`src/rtl/shift_ctrl_pkg.sv`:
```
// Shared types and constants for the parallel-load shift register sequencer.
package shift_ctrl_pkg;

    typedef enum logic [1:0] {
        IDLE  = 2'd0,
        SHIFT = 2'd1,
        DONE  = 2'd2
    } state_t;

    localparam int DEFAULT_WIDTH = 8;

endpackage

```
`src/rtl/mux_dff_chain.sv`:
```
// WIDTH mux-DFF cells: each cell selects parallel-in on load, its lower
// neighbour (or shift_in at the LSB) on shift, and otherwise holds.
module mux_dff_chain #(
    parameter int WIDTH = 8
) (
    input  logic             clk,
    input  logic             rst_n,
    input  logic             load,
    input  logic             shift,
    input  logic [WIDTH-1:0] par_in,
    input  logic             shift_in,
    output logic [WIDTH-1:0] q
);

    logic [WIDTH-1:0] shift_src_s;

    assign shift_src_s = {q[WIDTH-2:0], shift_in};

    for (genvar i = 0; i < WIDTH; i++) begin : g_cell
        logic d_s;
        logic q_cell_r;

        // Cell input mux; load has priority over shift.
        always_comb begin
            d_s = q_cell_r;
            if (load) begin
                d_s = par_in[i];
            end else if (shift) begin
                d_s = shift_src_s[i];
            end else begin
                d_s = q_cell_r;
            end
        end

        // Cell storage.
        always_ff @(posedge clk or negedge rst_n) begin
            if (!rst_n) begin
                q_cell_r <= 1'b0;
            end else begin
                q_cell_r <= d_s;
            end
        end

        assign q[i] = q_cell_r;
    end

endmodule

```
`src/rtl/shift_load_ctrl.sv`:
```
// Load/shift sequencer driving a mux-DFF chain, MSB-first serial output.
// Optional macro SHIFT_LOAD_CTRL_ROTATE_EN: shift-in bit is the MSB (rotate).
module shift_load_ctrl
    import shift_ctrl_pkg::*;
#(
    parameter  int WIDTH = DEFAULT_WIDTH,
    localparam int CNT_W = $clog2(WIDTH)
) (
    input  logic             clk,
    input  logic             rst_n,
    input  logic             in_valid,
    output logic             in_ready,
    input  logic [WIDTH-1:0] in_data,
    input  logic             stall,
    input  logic             ser_in,
    output logic             ser_out,
    output logic             ser_valid,
    output logic [WIDTH-1:0] q,
    output logic             busy,
    output logic             done
);

    localparam logic [CNT_W-1:0] CNT_LAST = CNT_W'(WIDTH - 1);

    state_t           state_r;
    logic [CNT_W-1:0] cnt_r;
    logic             in_ready_r;
    logic             busy_r;
    logic             done_r;
    logic             load_s;
    logic             shift_s;
    logic             shift_in_s;

    // in_ready is registered and only high in IDLE, so it gates acceptance.
    assign load_s  = (state_r == IDLE) && in_valid && in_ready_r;
    assign shift_s = (state_r == SHIFT) && !stall;

`ifdef SHIFT_LOAD_CTRL_ROTATE_EN
    assign shift_in_s = q[WIDTH-1];
`else
    assign shift_in_s = ser_in;
`endif

    mux_dff_chain #(.WIDTH(WIDTH)) u_chain (
        .clk      (clk),
        .rst_n    (rst_n),
        .load     (load_s),
        .shift    (shift_s),
        .par_in   (in_data),
        .shift_in (shift_in_s),
        .q        (q)
    );

    // Sequencer FSM; status outputs are registered from the next state.
    always_ff @(posedge clk or negedge rst_n) begin
        if (!rst_n) begin
            state_r    <= IDLE;
            cnt_r      <= {CNT_W{1'b0}};
            in_ready_r <= 1'b1;
            busy_r     <= 1'b0;
            done_r     <= 1'b0;
        end else begin
            case (state_r)
                IDLE: begin
                    done_r <= 1'b0;
                    if (load_s) begin
                        state_r    <= SHIFT;
                        cnt_r      <= {CNT_W{1'b0}};
                        in_ready_r <= 1'b0;
                        busy_r     <= 1'b1;
                    end else begin
                        in_ready_r <= 1'b1;
                        busy_r     <= 1'b0;
                    end
                end
                SHIFT: begin
                    if (shift_s && (cnt_r == CNT_LAST)) begin
                        state_r <= DONE;
                        cnt_r   <= {CNT_W{1'b0}};
                        done_r  <= 1'b1;
                    end else if (shift_s) begin
                        cnt_r <= cnt_r + CNT_W'(1);
                    end else begin
                        cnt_r <= cnt_r;
                    end
                end
                DONE: begin
                    state_r    <= IDLE;
                    done_r     <= 1'b0;
                    busy_r     <= 1'b0;
                    in_ready_r <= 1'b1;
                end
                default: begin
                    state_r    <= IDLE;
                    cnt_r      <= {CNT_W{1'b0}};
                    in_ready_r <= 1'b1;
                    busy_r     <= 1'b0;
                    done_r     <= 1'b0;
                end
            endcase
        end
    end

    assign in_ready  = in_ready_r;
    assign busy      = busy_r;
    assign done      = done_r;
    assign ser_valid = (state_r == SHIFT) && !stall;
    assign ser_out   = q[WIDTH-1];

endmodule

```
`config.mk`:
```
export PLATFORM = ihp-sg13g2
export DESIGN_NAME = shift_load_ctrl
export DESIGN_NICKNAME = d
export VERILOG_FILES = /design/src/rtl/shift_ctrl_pkg.sv /design/src/rtl/mux_dff_chain.sv /design/src/rtl/shift_load_ctrl.sv
export SDC_FILE = /design/constraint.sdc
export NUM_CORES = 1
export LEC_CHECK = 0
export ABC_AREA = 1
export ABC_CLOCK_PERIOD_IN_PS = 1000
export BUFFER_PORTS_ARGS = -buffer_cell sg13g2_buf_2
export CAP_MARGIN = 20
export CELL_PAD_IN_SITES_DETAIL_PLACEMENT = 0
export CELL_PAD_IN_SITES_GLOBAL_PLACEMENT = 1
export CORE_AREA = 18 18 81 84
export CTS_BUF_LIST = sg13g2_buf_2 sg13g2_buf_4 sg13g2_buf_8
export DETAILED_ROUTE_END_ITERATION = 6
export DIE_AREA = 0 0 99 102
export PLACE_DENSITY = 0.76
export SLEW_MARGIN = 20
export SYNTH_ARGS = -nofsm -noshare
export SYNTH_HDL_FRONTEND = slang
export SYNTH_SLANG_ARGS = --single-unit
```
`constraint.sdc`:
```
create_clock -name clk -period 1 [get_ports clk]
set_input_delay 0.1 -clock clk [delete_from_list [all_inputs] [get_ports clk]]
set_output_delay 0.1 -clock clk [all_outputs]
set_load 0.05 [all_outputs]
```
======== After elaboration in Yosys (flattened, before gate mapping) ========
Cells that the tools add are included.
storage, ports and cells
  input bits .............................. 13
  register bits after elaboration ......... 16
cells by class
  add/subtract/negate cells ............... 1
  eq/ne operators ......................... 6
  muxes and demuxes ....................... 29
  reduce and logical (&&, ||, !) cells .... 9
  bitwise gates (word level) .............. 1
operators with widths
  cell                                            count
  2-to-1 mux 1 bit                                20
  2-to-1 mux 3 bit                                3
  case mux 3 bit (3 select lines)                 1
  logical AND 1 bit                               4
  2-to-1 mux 2 bit                                2
  inequality test 2 bit (second input constant)   2
  case mux 1 bit (2 select lines)                 2
  case mux 2 bit (2 select lines)                 1
  adder 3 x 1 -> 3 bit (second input constant)    1
  == test 3 bit (second input constant)           1
  inequality test 3 bit (second input constant)   1
  AND reduction 3 bit                             1
  == test 2 x 1 -> 1 bit (second input constant)  1
  == test 2 bit (second input constant)           1
  zero test 2 bit                                 1
  AND reduction 2 bit                             1
  nonzero test 2 bit                              1
  zero test 1 bit                                 1
  inverter 1 bit                                  1

======== Logic depth before layout (Yosys ltp) ========
Gate-level depths: netlist of run 1.
  word-level depth ........................ 5
  mapped depth ............................ 7
  mapped depth without buffers ............ 7

======== Modules after synthesis ========
Synthesis of run 1 repeated with hierarchy kept, for this count alone.
unflattened totals
  cells, all modules ...................... 103
  area total of the unflattened synthesis .. 1531.4 um^2
by module, submodules not included
  module           cells an instance  times used  area each (um^2)
  mux_dff_chain    52                 1           798.3
  shift_load_ctrl  51                 1           733.0

======== Worst setup path before layout of run 1 ========
No wires, ideal clock.
  path kind ............................... register -> register
  start point ............................. register state_r[1]
  end point ............................... register u_chain.g_cell[3].q_cell_r
  data required time ...................... 0.882 ns
  buffers on the path ..................... 0
  arrival ................................. 0.840 ns
  library setup time ...................... 0.118 ns
  stages on the path, launching flop included .. 8
  setup slack ............................. 0.042 ns
  path through ............................ dfrbpq_1 -> inv_4 -> nand2_2 -> nor2_2 -> nand2_1 -> nand2_1 -> nand2b_2 -> nand2_2
between the ends
  elaborated cells between the ends (all ways) .. 7
RTL lines
  element                              RTL line               text
  start, declared                      shift_load_ctrl.sv:25  state_t state_r;
  start signal, assigned               shift_load_ctrl.sv:57  state_r <= IDLE;
  start signal, assigned               shift_load_ctrl.sv:67  state_r <= SHIFT;
  start signal, assigned               shift_load_ctrl.sv:78  state_r <= DONE;
  == test 2 x 1 -> 1 bit               n/a
  logical AND 1 bit                    n/a
  via ser_valid                        shift_load_ctrl.sv:17  output logic ser_valid,
  nonzero test 2 bit (no source line)  n/a
  end signal, assigned                 mux_dff_chain.sv:40    q_cell_r <= d_s;
  end, declared                        mux_dff_chain.sv:21    logic q_cell_r;
The timed path passes the listed nets, and every way through them passes these cells.
A chain may end at the register's enable or synchronous reset.

======== Worst setup path in the final report of run 1 ========
  start point ............................. register state_r[0]
  end point ............................... output ser_valid
between the ends
  word-level cells in the longest chain between the ends .. 2
ends and longest elaborated chain
  element                 RTL line                text
  == test 2 x 1 -> 1 bit  shift_load_ctrl.sv:107  assign ser_valid = (state_r == SHIFT) && !stall;
  logical AND 1 bit       shift_load_ctrl.sv:107
  end, declared           shift_load_ctrl.sv:17
No other way between the ends.

==> metrics.cfg, run 1 <==
[route]
final_antenna_net_count=0
drtIter0Drc=45
routed_via_density=5.26
wire_per_inst_um=20.9
post-route-drc-count=0
drt_pass1_iterations=2
drt-total-wl_mm=2.81
num_vias=705

[clocking]
post-cts-setup-buffers=0
cts_max_path_buffers=2
ctsResizeCount=0
path_clk_slew_ns=0.05
cts_tree=built
cts_hold_buffers=0
cts.sinks=16
clock_latency_ns=0.19
numCtsBuffers=5
cts_htree_levels=2
clock_tree.root_cell=buf_2

[timing]
finalHoldViolCount=0
slew_headroom=0.910
fin_ws_ns=0.0880
fmaxAchievable_mhz=1100
tightest_slew_ns=0.226
drv_fanout=0
min_period_ns=0.912
setup_viol=0
setup_tns_ns=0
drv_slew=0
fin_skew_ns=0.00493
min_period_over_period=0.912
whs_ns=0.0827
grt_setup_unrepaired=no

[placement]
dpl-instance-area_sq_mm=0.00174
gp_congestion=0.473
place_inst=129
port_buffers=25
hpwlAfterDp_mm=2.29
place_ws_ns=0.141

[final_layout]
diodes=0
area_delta_synth_final_pct=18.1
fin_cells=134
final_area_sq_mm=0.00179
nFillCells=257
final_cell_mix=buf_2 (31), nand2_1 (23), nand3_1 (17), dfrbpq_1 (16), buf_1 (9)
drive_above_1_share=0.313
final_nets=149
final_common_cell=buf_2

[worst_setup_path]
end_kind=output pin
required_ns=0.90
cp_max_fo=5
criticalPathCategory=reg -> out
cp.arrival_ns=0.81
setup.worst_path.start_class=flop

[yosys]
synth_fp_nets=116
postSynthCellCount=103
synthesis.area_sq_mm=0.00151
yosysTopAreaCellShare=0.518
ys_seq_elements=16
ys_warn_count=1
yosysSeqAreaShare=0.518
synthDistinctLibCells=17
yosys-top-cells-area=dfrbpq_1 (52%), nand2_1 (11%), nand3_1 (10%)
avgSynthCellArea_sq_um=14.7
synth.largest_area_cell=dfrbpq_1

[floorplanning]
nWellTaps=0
core_area_sq_mm=0.00401
rows=17
ios=26
die_h_um=102
die_area_sq_mm=0.0101
fp.dieW_um=99
start_util=0.377

[power_and_ir_drop]
peakVddDrop_mv=5.67
p_leak_nw=145
cellPowerDensity_mw_per_mm2=1360

[global_route]
grt_pass1_vias=769
grt_pass1_wl_mm=4.62
gr-total-overflow=0
grt_max_degree=9
grt.total_usage=0.0439
antenna_found_initial=0

[worst_hold_path]
hp-class=in -> async

[flow_run]
cap_viol_max_count=0

[outcome]
status=finished, final reports clean

-- synthesized netlist by cell type --
master,number
nand2_2,4
inv_2,1
buf_4,1
o21ai_1,2
nand3_1,17
nand2b_2,1
nor2b_1,4
nor2_1,8
nor2_2,3
nand2_1,23
inv_1,5
dfrbpq_1,16
inv_4,2
nor3_1,1
nand3b_1,1
buf_1,8
a21oi_1,6
-- state kept, by name, summed over array words and instances, names as in the netlist --
register                 count
in_ready                     1
u_chain.g_cell.q_cell_r      8
state_r                      2
busy                         1
done                         1
cnt_r                        3
-- power breakdown --
part	switching [mW]	total [mW]	internal, mW
logic	0.592	0.874	0.283
clock network	0.137	0.236	0.0987
registers	0.122	1.32	1.20
-- per-layer routing --
layer	share of wire	wire, um	GRT usage
Metal5	0	0	0
Metal4	0.00036	1	0
Metal3	0.48	1360	0.0777
Metal2	0.52	1450	0.0997
-- path summary, 6_finish.rpt --
path | startpoint | to | slack, ns | cells after the start
max in group asynchronous | rst_n | u_chain.g_cell[0].q_cell_r | 0.63 | 2
min | rst_n | done | 0.08 | 1
min reg2reg | done | done | 0.30 | 2
max | state_r[0] | ser_valid | 0.09 | 3
min in group clk | in_data[1] | u_chain.g_cell[1].q_cell_r | 0.11 | 3
max reg2reg | state_r[0] | cnt_r[0] | 0.14 | 5
-- final cells by class --
type	count	area [sq um]	share of cell area
Inverter	8	56.2	0.0315
Sequential cell	16	784	0.439
Timing Repair Buffer	35	301	0.169
Clock buffer	5	45.4	0.0254
Multi-Input combinational cell	70	601	0.336
-- kinds of logic after synthesis --
kind of cell	share of synthesized area
simple gates	0.349
buf+inv	0.0851
flops	0.518
compound gates	0.0480
-- metrics by stage --
stage,total power [mW],utilization
2_1_floorplan,1.99,-
3_3_place_gp,2.22,0.434
3_5_place_dp,2.23,0.434
4_1_cts,2.47,0.446
5_1_grt,2.59,0.446
6_report,2.43,0.446
-- critical path: stages, from the launching register on --
cell and delay [ns]:
dfrbpq_1 0.23, nand2_2 0.08, nor2_2 0.13, buf_2 0.19
Note: power is estimated with default switching activity, not from simulation.
==> run 2, diff against run 1 <==
--- a/config.mk
+++ b/config.mk
@@ -5,17 +5,15 @@
 export SDC_FILE = /design/constraint.sdc
 export NUM_CORES = 1
 export LEC_CHECK = 0
-export ABC_AREA = 1
 export ABC_CLOCK_PERIOD_IN_PS = 1000
 export BUFFER_PORTS_ARGS = -buffer_cell sg13g2_buf_2
 export CAP_MARGIN = 20
 export CELL_PAD_IN_SITES_DETAIL_PLACEMENT = 0
 export CELL_PAD_IN_SITES_GLOBAL_PLACEMENT = 1
-export CORE_AREA = 18 18 81 84
+export CORE_UTILIZATION = 40
 export CTS_BUF_LIST = sg13g2_buf_2 sg13g2_buf_4 sg13g2_buf_8
 export DETAILED_ROUTE_END_ITERATION = 6
-export DIE_AREA = 0 0 99 102
-export PLACE_DENSITY = 0.76
+export PLACE_DENSITY = 0.75
 export SLEW_MARGIN = 20
 export SYNTH_ARGS = -nofsm -noshare
 export SYNTH_HDL_FRONTEND = slang
==> metrics.cfg, run 2 <==
[global_route]
grt_pass1_wl_mm=5.23  ; was 4.62 mm
antenna_found_initial=0  ; unchanged
gr-total-overflow=0  ; unchanged
grt_pass1_vias=816  ; was 769
grt_max_degree=9  ; unchanged
grt.total_usage=0.0508  ; was 0.0439

[worst_hold_path]
holdPathEnd=u_chain.g_cell[0].q_cell_r
hp-start=in_data[0]
hp-class=in -> reg  ; was in -> async
holdPathStages=3

[worst_setup_path]
required_ns=0.90  ; about the same
end_kind=output pin  ; unchanged
rr_worst_depth=4  ; was 5
cp-startpoint=state_r[1]  ; was state_r[0]
reg2reg_slack_ns=0.1  ; was 0.14 ns
setup.worst_path.start_class=flop  ; unchanged
criticalPathCategory=reg -> out  ; unchanged
reg2reg_to=u_chain.g_cell[7].q_cell_r  ; was cnt_r[0]
cp_max_fo=7  ; was 5
cp.arrival_ns=0.80  ; was 0.81 ns
r2r_start=state_r[1]  ; was state_r[0]

[power_and_ir_drop]
cellPowerDensity_mw_per_mm2=1490  ; was 1360 mW/mm^2
p_leak_nw=133  ; was 145 nW
peakVddDrop_mv=8.15  ; was 5.67 mV

[floorplanning]
nWellTaps=0  ; unchanged
rows=16  ; was 17
die_area_sq_mm=0.00999  ; was 0.0101 sq mm
core_area_sq_mm=0.00389  ; was 0.00401 sq mm
die_h_um=100  ; was 102 um
start_util=0.434  ; was 0.377
fp.dieW_um=100  ; was 99 um
ios=26  ; unchanged

[timing]
drv_slew=0  ; unchanged
fin_skew_ns=0.00417  ; was 0.00493 ns
fmaxAchievable_mhz=1110  ; was 1100 MHz
grt_setup_unrepaired=no  ; unchanged
min_period_ns=0.905  ; was 0.912 ns
drv_fanout=0  ; unchanged
setup_viol=0  ; unchanged
finalHoldViolCount=0  ; unchanged
slew_headroom=0.907  ; was 0.910
min_period_over_period=0.905  ; was 0.912
setup_tns_ns=0  ; unchanged
tightest_slew_ns=0.232  ; was 0.226 ns

[clocking]
cts_tree=built  ; unchanged
path_clk_slew_ns=0.05  ; about the same
clock_tree.root_cell=buf_2  ; unchanged
cts.sinks=16  ; unchanged
post-cts-setup-buffers=1  ; was 0
clock_latency_ns=0.19  ; about the same
cts_hold_buffers=0  ; unchanged
cts_htree_levels=2  ; unchanged
cts_max_path_buffers=2  ; unchanged
numCtsBuffers=5  ; unchanged
ctsResizeCount=0  ; unchanged

[yosys]
synth.largest_area_cell=dfrbpq_1  ; unchanged
synth_fp_nets=116  ; unchanged
synth_commonest_cells=dfrbpq_1 (16), inv_1 (12), a22oi_1 (9), buf_1 (9), and3_1 (7)  ; was nand2_1 (23), nand3_1 (17), dfrbpq_1 (16)
yosys.area_share.simple=0.209  ; was 0.349
ys.flop_type=dfrbpq_1  ; unchanged
synth_most_common_cell=dfrbpq_1  ; was nand2_1
synth_comb_area_leader=simple AND/OR/NAND/NOR gates  ; unchanged
synthDistinctLibCells=26  ; was 17
ys_warn_count=1  ; unchanged
synth-compound-area-share=0.161  ; was 0.0480
yosysTopAreaCellShare=0.465  ; was 0.518
ys_seq_elements=16  ; unchanged
synthesis.area_sq_mm=0.00169  ; was 0.00151 sq mm
yosys-top-cells-area=dfrbpq_1 (46%), a22oi_1 (5.8%), and3_1 (5.3%)  ; was dfrbpq_1 (52%), nand2_1 (11%), nand3_1 (10%)
synth.area.mux_share=0.0108  ; was 0
yosysSeqAreaShare=0.465  ; was 0.518
avgSynthCellArea_sq_um=16.4  ; was 14.7 sq um
postSynthCellCount=103  ; unchanged
synth-xor-area-share=0.00860  ; was 0

[route]
drt_pass1_iterations=4  ; was 2
final_antenna_net_count=0  ; unchanged
wire_per_inst_um=24.6  ; was 20.9 um
drt-total-wl_mm=3.22  ; was 2.81 mm
num_vias=761  ; was 705
drtIter0Drc=37  ; was 45
post-route-drc-count=0  ; unchanged
routed_via_density=5.81  ; was 5.26

[final_layout]
area_delta_synth_final_pct=13.4  ; was 18.1%
drive_above_1_share=0.290  ; was 0.313
final_nets=146  ; was 149
fin_cells=131  ; was 134
diodes=0  ; unchanged
final_common_cell=buf_2  ; unchanged
top_register=u_chain.g_cell.q_cell_r  ; unchanged
largest_register_ffs=8  ; unchanged
reg.largest.list=u_chain.g_cell.q_cell_r x8, cnt_r x3, state_r x2  ; unchanged
nFillCells=234  ; was 257
final_cell_mix=buf_2 (32), dfrbpq_1 (16), inv_1 (12), buf_1 (10), a22oi_1 (9)  ; was buf_2 (31), nand2_1 (23), nand3_1 (17), dfrbpq_1 (16), buf_1 (9)

[outcome]
status=finished, final reports clean  ; unchanged

[flow_run]
cap_viol_max_count=0  ; unchanged

[placement]
place_inst=125  ; was 129
port_buffers=25  ; unchanged
gp_congestion=0.477  ; was 0.473
hpwlAfterDp_mm=2.52  ; was 2.29 mm

[run 2: changes by cell type after synthesis, moves of 5 or more]
cell | before | now
and3_1 | 0 | 7
nand3_1 | 17 | 0
nor2_1 | 8 | 2
or3_1 | 0 | 5
inv_1 | 5 | 12
a22oi_1 | 0 | 9
a221oi_1 | 0 | 5
nand2_1 | 23 | 3
[run 2: area by class of cell]
type	instances	area (sq um)	area share
sequential	16	784	0.409
timing repair buffer	38	341	0.178
clock buffer	5	45.4	0.0237
inverter	13	83.5	0.0436
multi-input combinational	59	660	0.345
[run 2: power breakdown]
| part | switching [mW] | internal [mW] |
|---|---|---|
| logic | 0.760 | 0.465 |
| registers | 0.139 | 1.25 |
| clock network | 0.142 | 0.0988 |
[run 2: layer usage]
layer	vias to the layer above	track usage	routed length, um
Metal5	-	0	0
Metal4	0	0	50
Metal3	11	0.0802	1380
Metal2	331	0.129	1780
Metal1	419	-	-
[run 2: metrics by stage]
step / setup slack, ns / utilization / area [sq um] / power (mW) / hold slack, ns
after floorplan: 0.123 / - / 1690 / 2.37 / 0.197
after global routing: 0.0176 / 0.492 / 1910 / 3.03 / 0.0567
final: 0.0954 / 0.492 / 1910 / 2.85 / 0.0809
after detailed placement: 0.125 / 0.479 / 1860 / 2.63 / 0.280
after global placement: 0.134 / 0.479 / 1860 / 2.61 / 0.275
after CTS: 0.0943 / 0.492 / 1910 / 2.87 / 0.0700
[run 2: worst max path at each step]
stage,endpoint,depth (start not counted)
floorplan,cnt_r[0],5
finish,ser_valid,3
global route,ser_valid,3
detailed placement,u_chain.g_cell[4].q_cell_r,4
CTS,ser_valid,3
global placement,u_chain.g_cell[4].q_cell_r,4
[run 2: critical path, stage by stage (launching register included)]
cell and delay, ns:
dfrbpq_1 0.25, nand2b_1 0.15, nor2_2 0.07, buf_2 0.15
[run 2: cells by family (layout without fill, tap and decap cells)]
kind of cell / count (synthesis) / after routing
AND/OR/NAND/NOR: 33 / 33
multiplexers: 1 / 1
XOR/XNOR: 1 / 1
buffers and inverters: 28 / 56
AO/OA/AOI/OAI: 24 / 24
flip-flops: 16 / 16
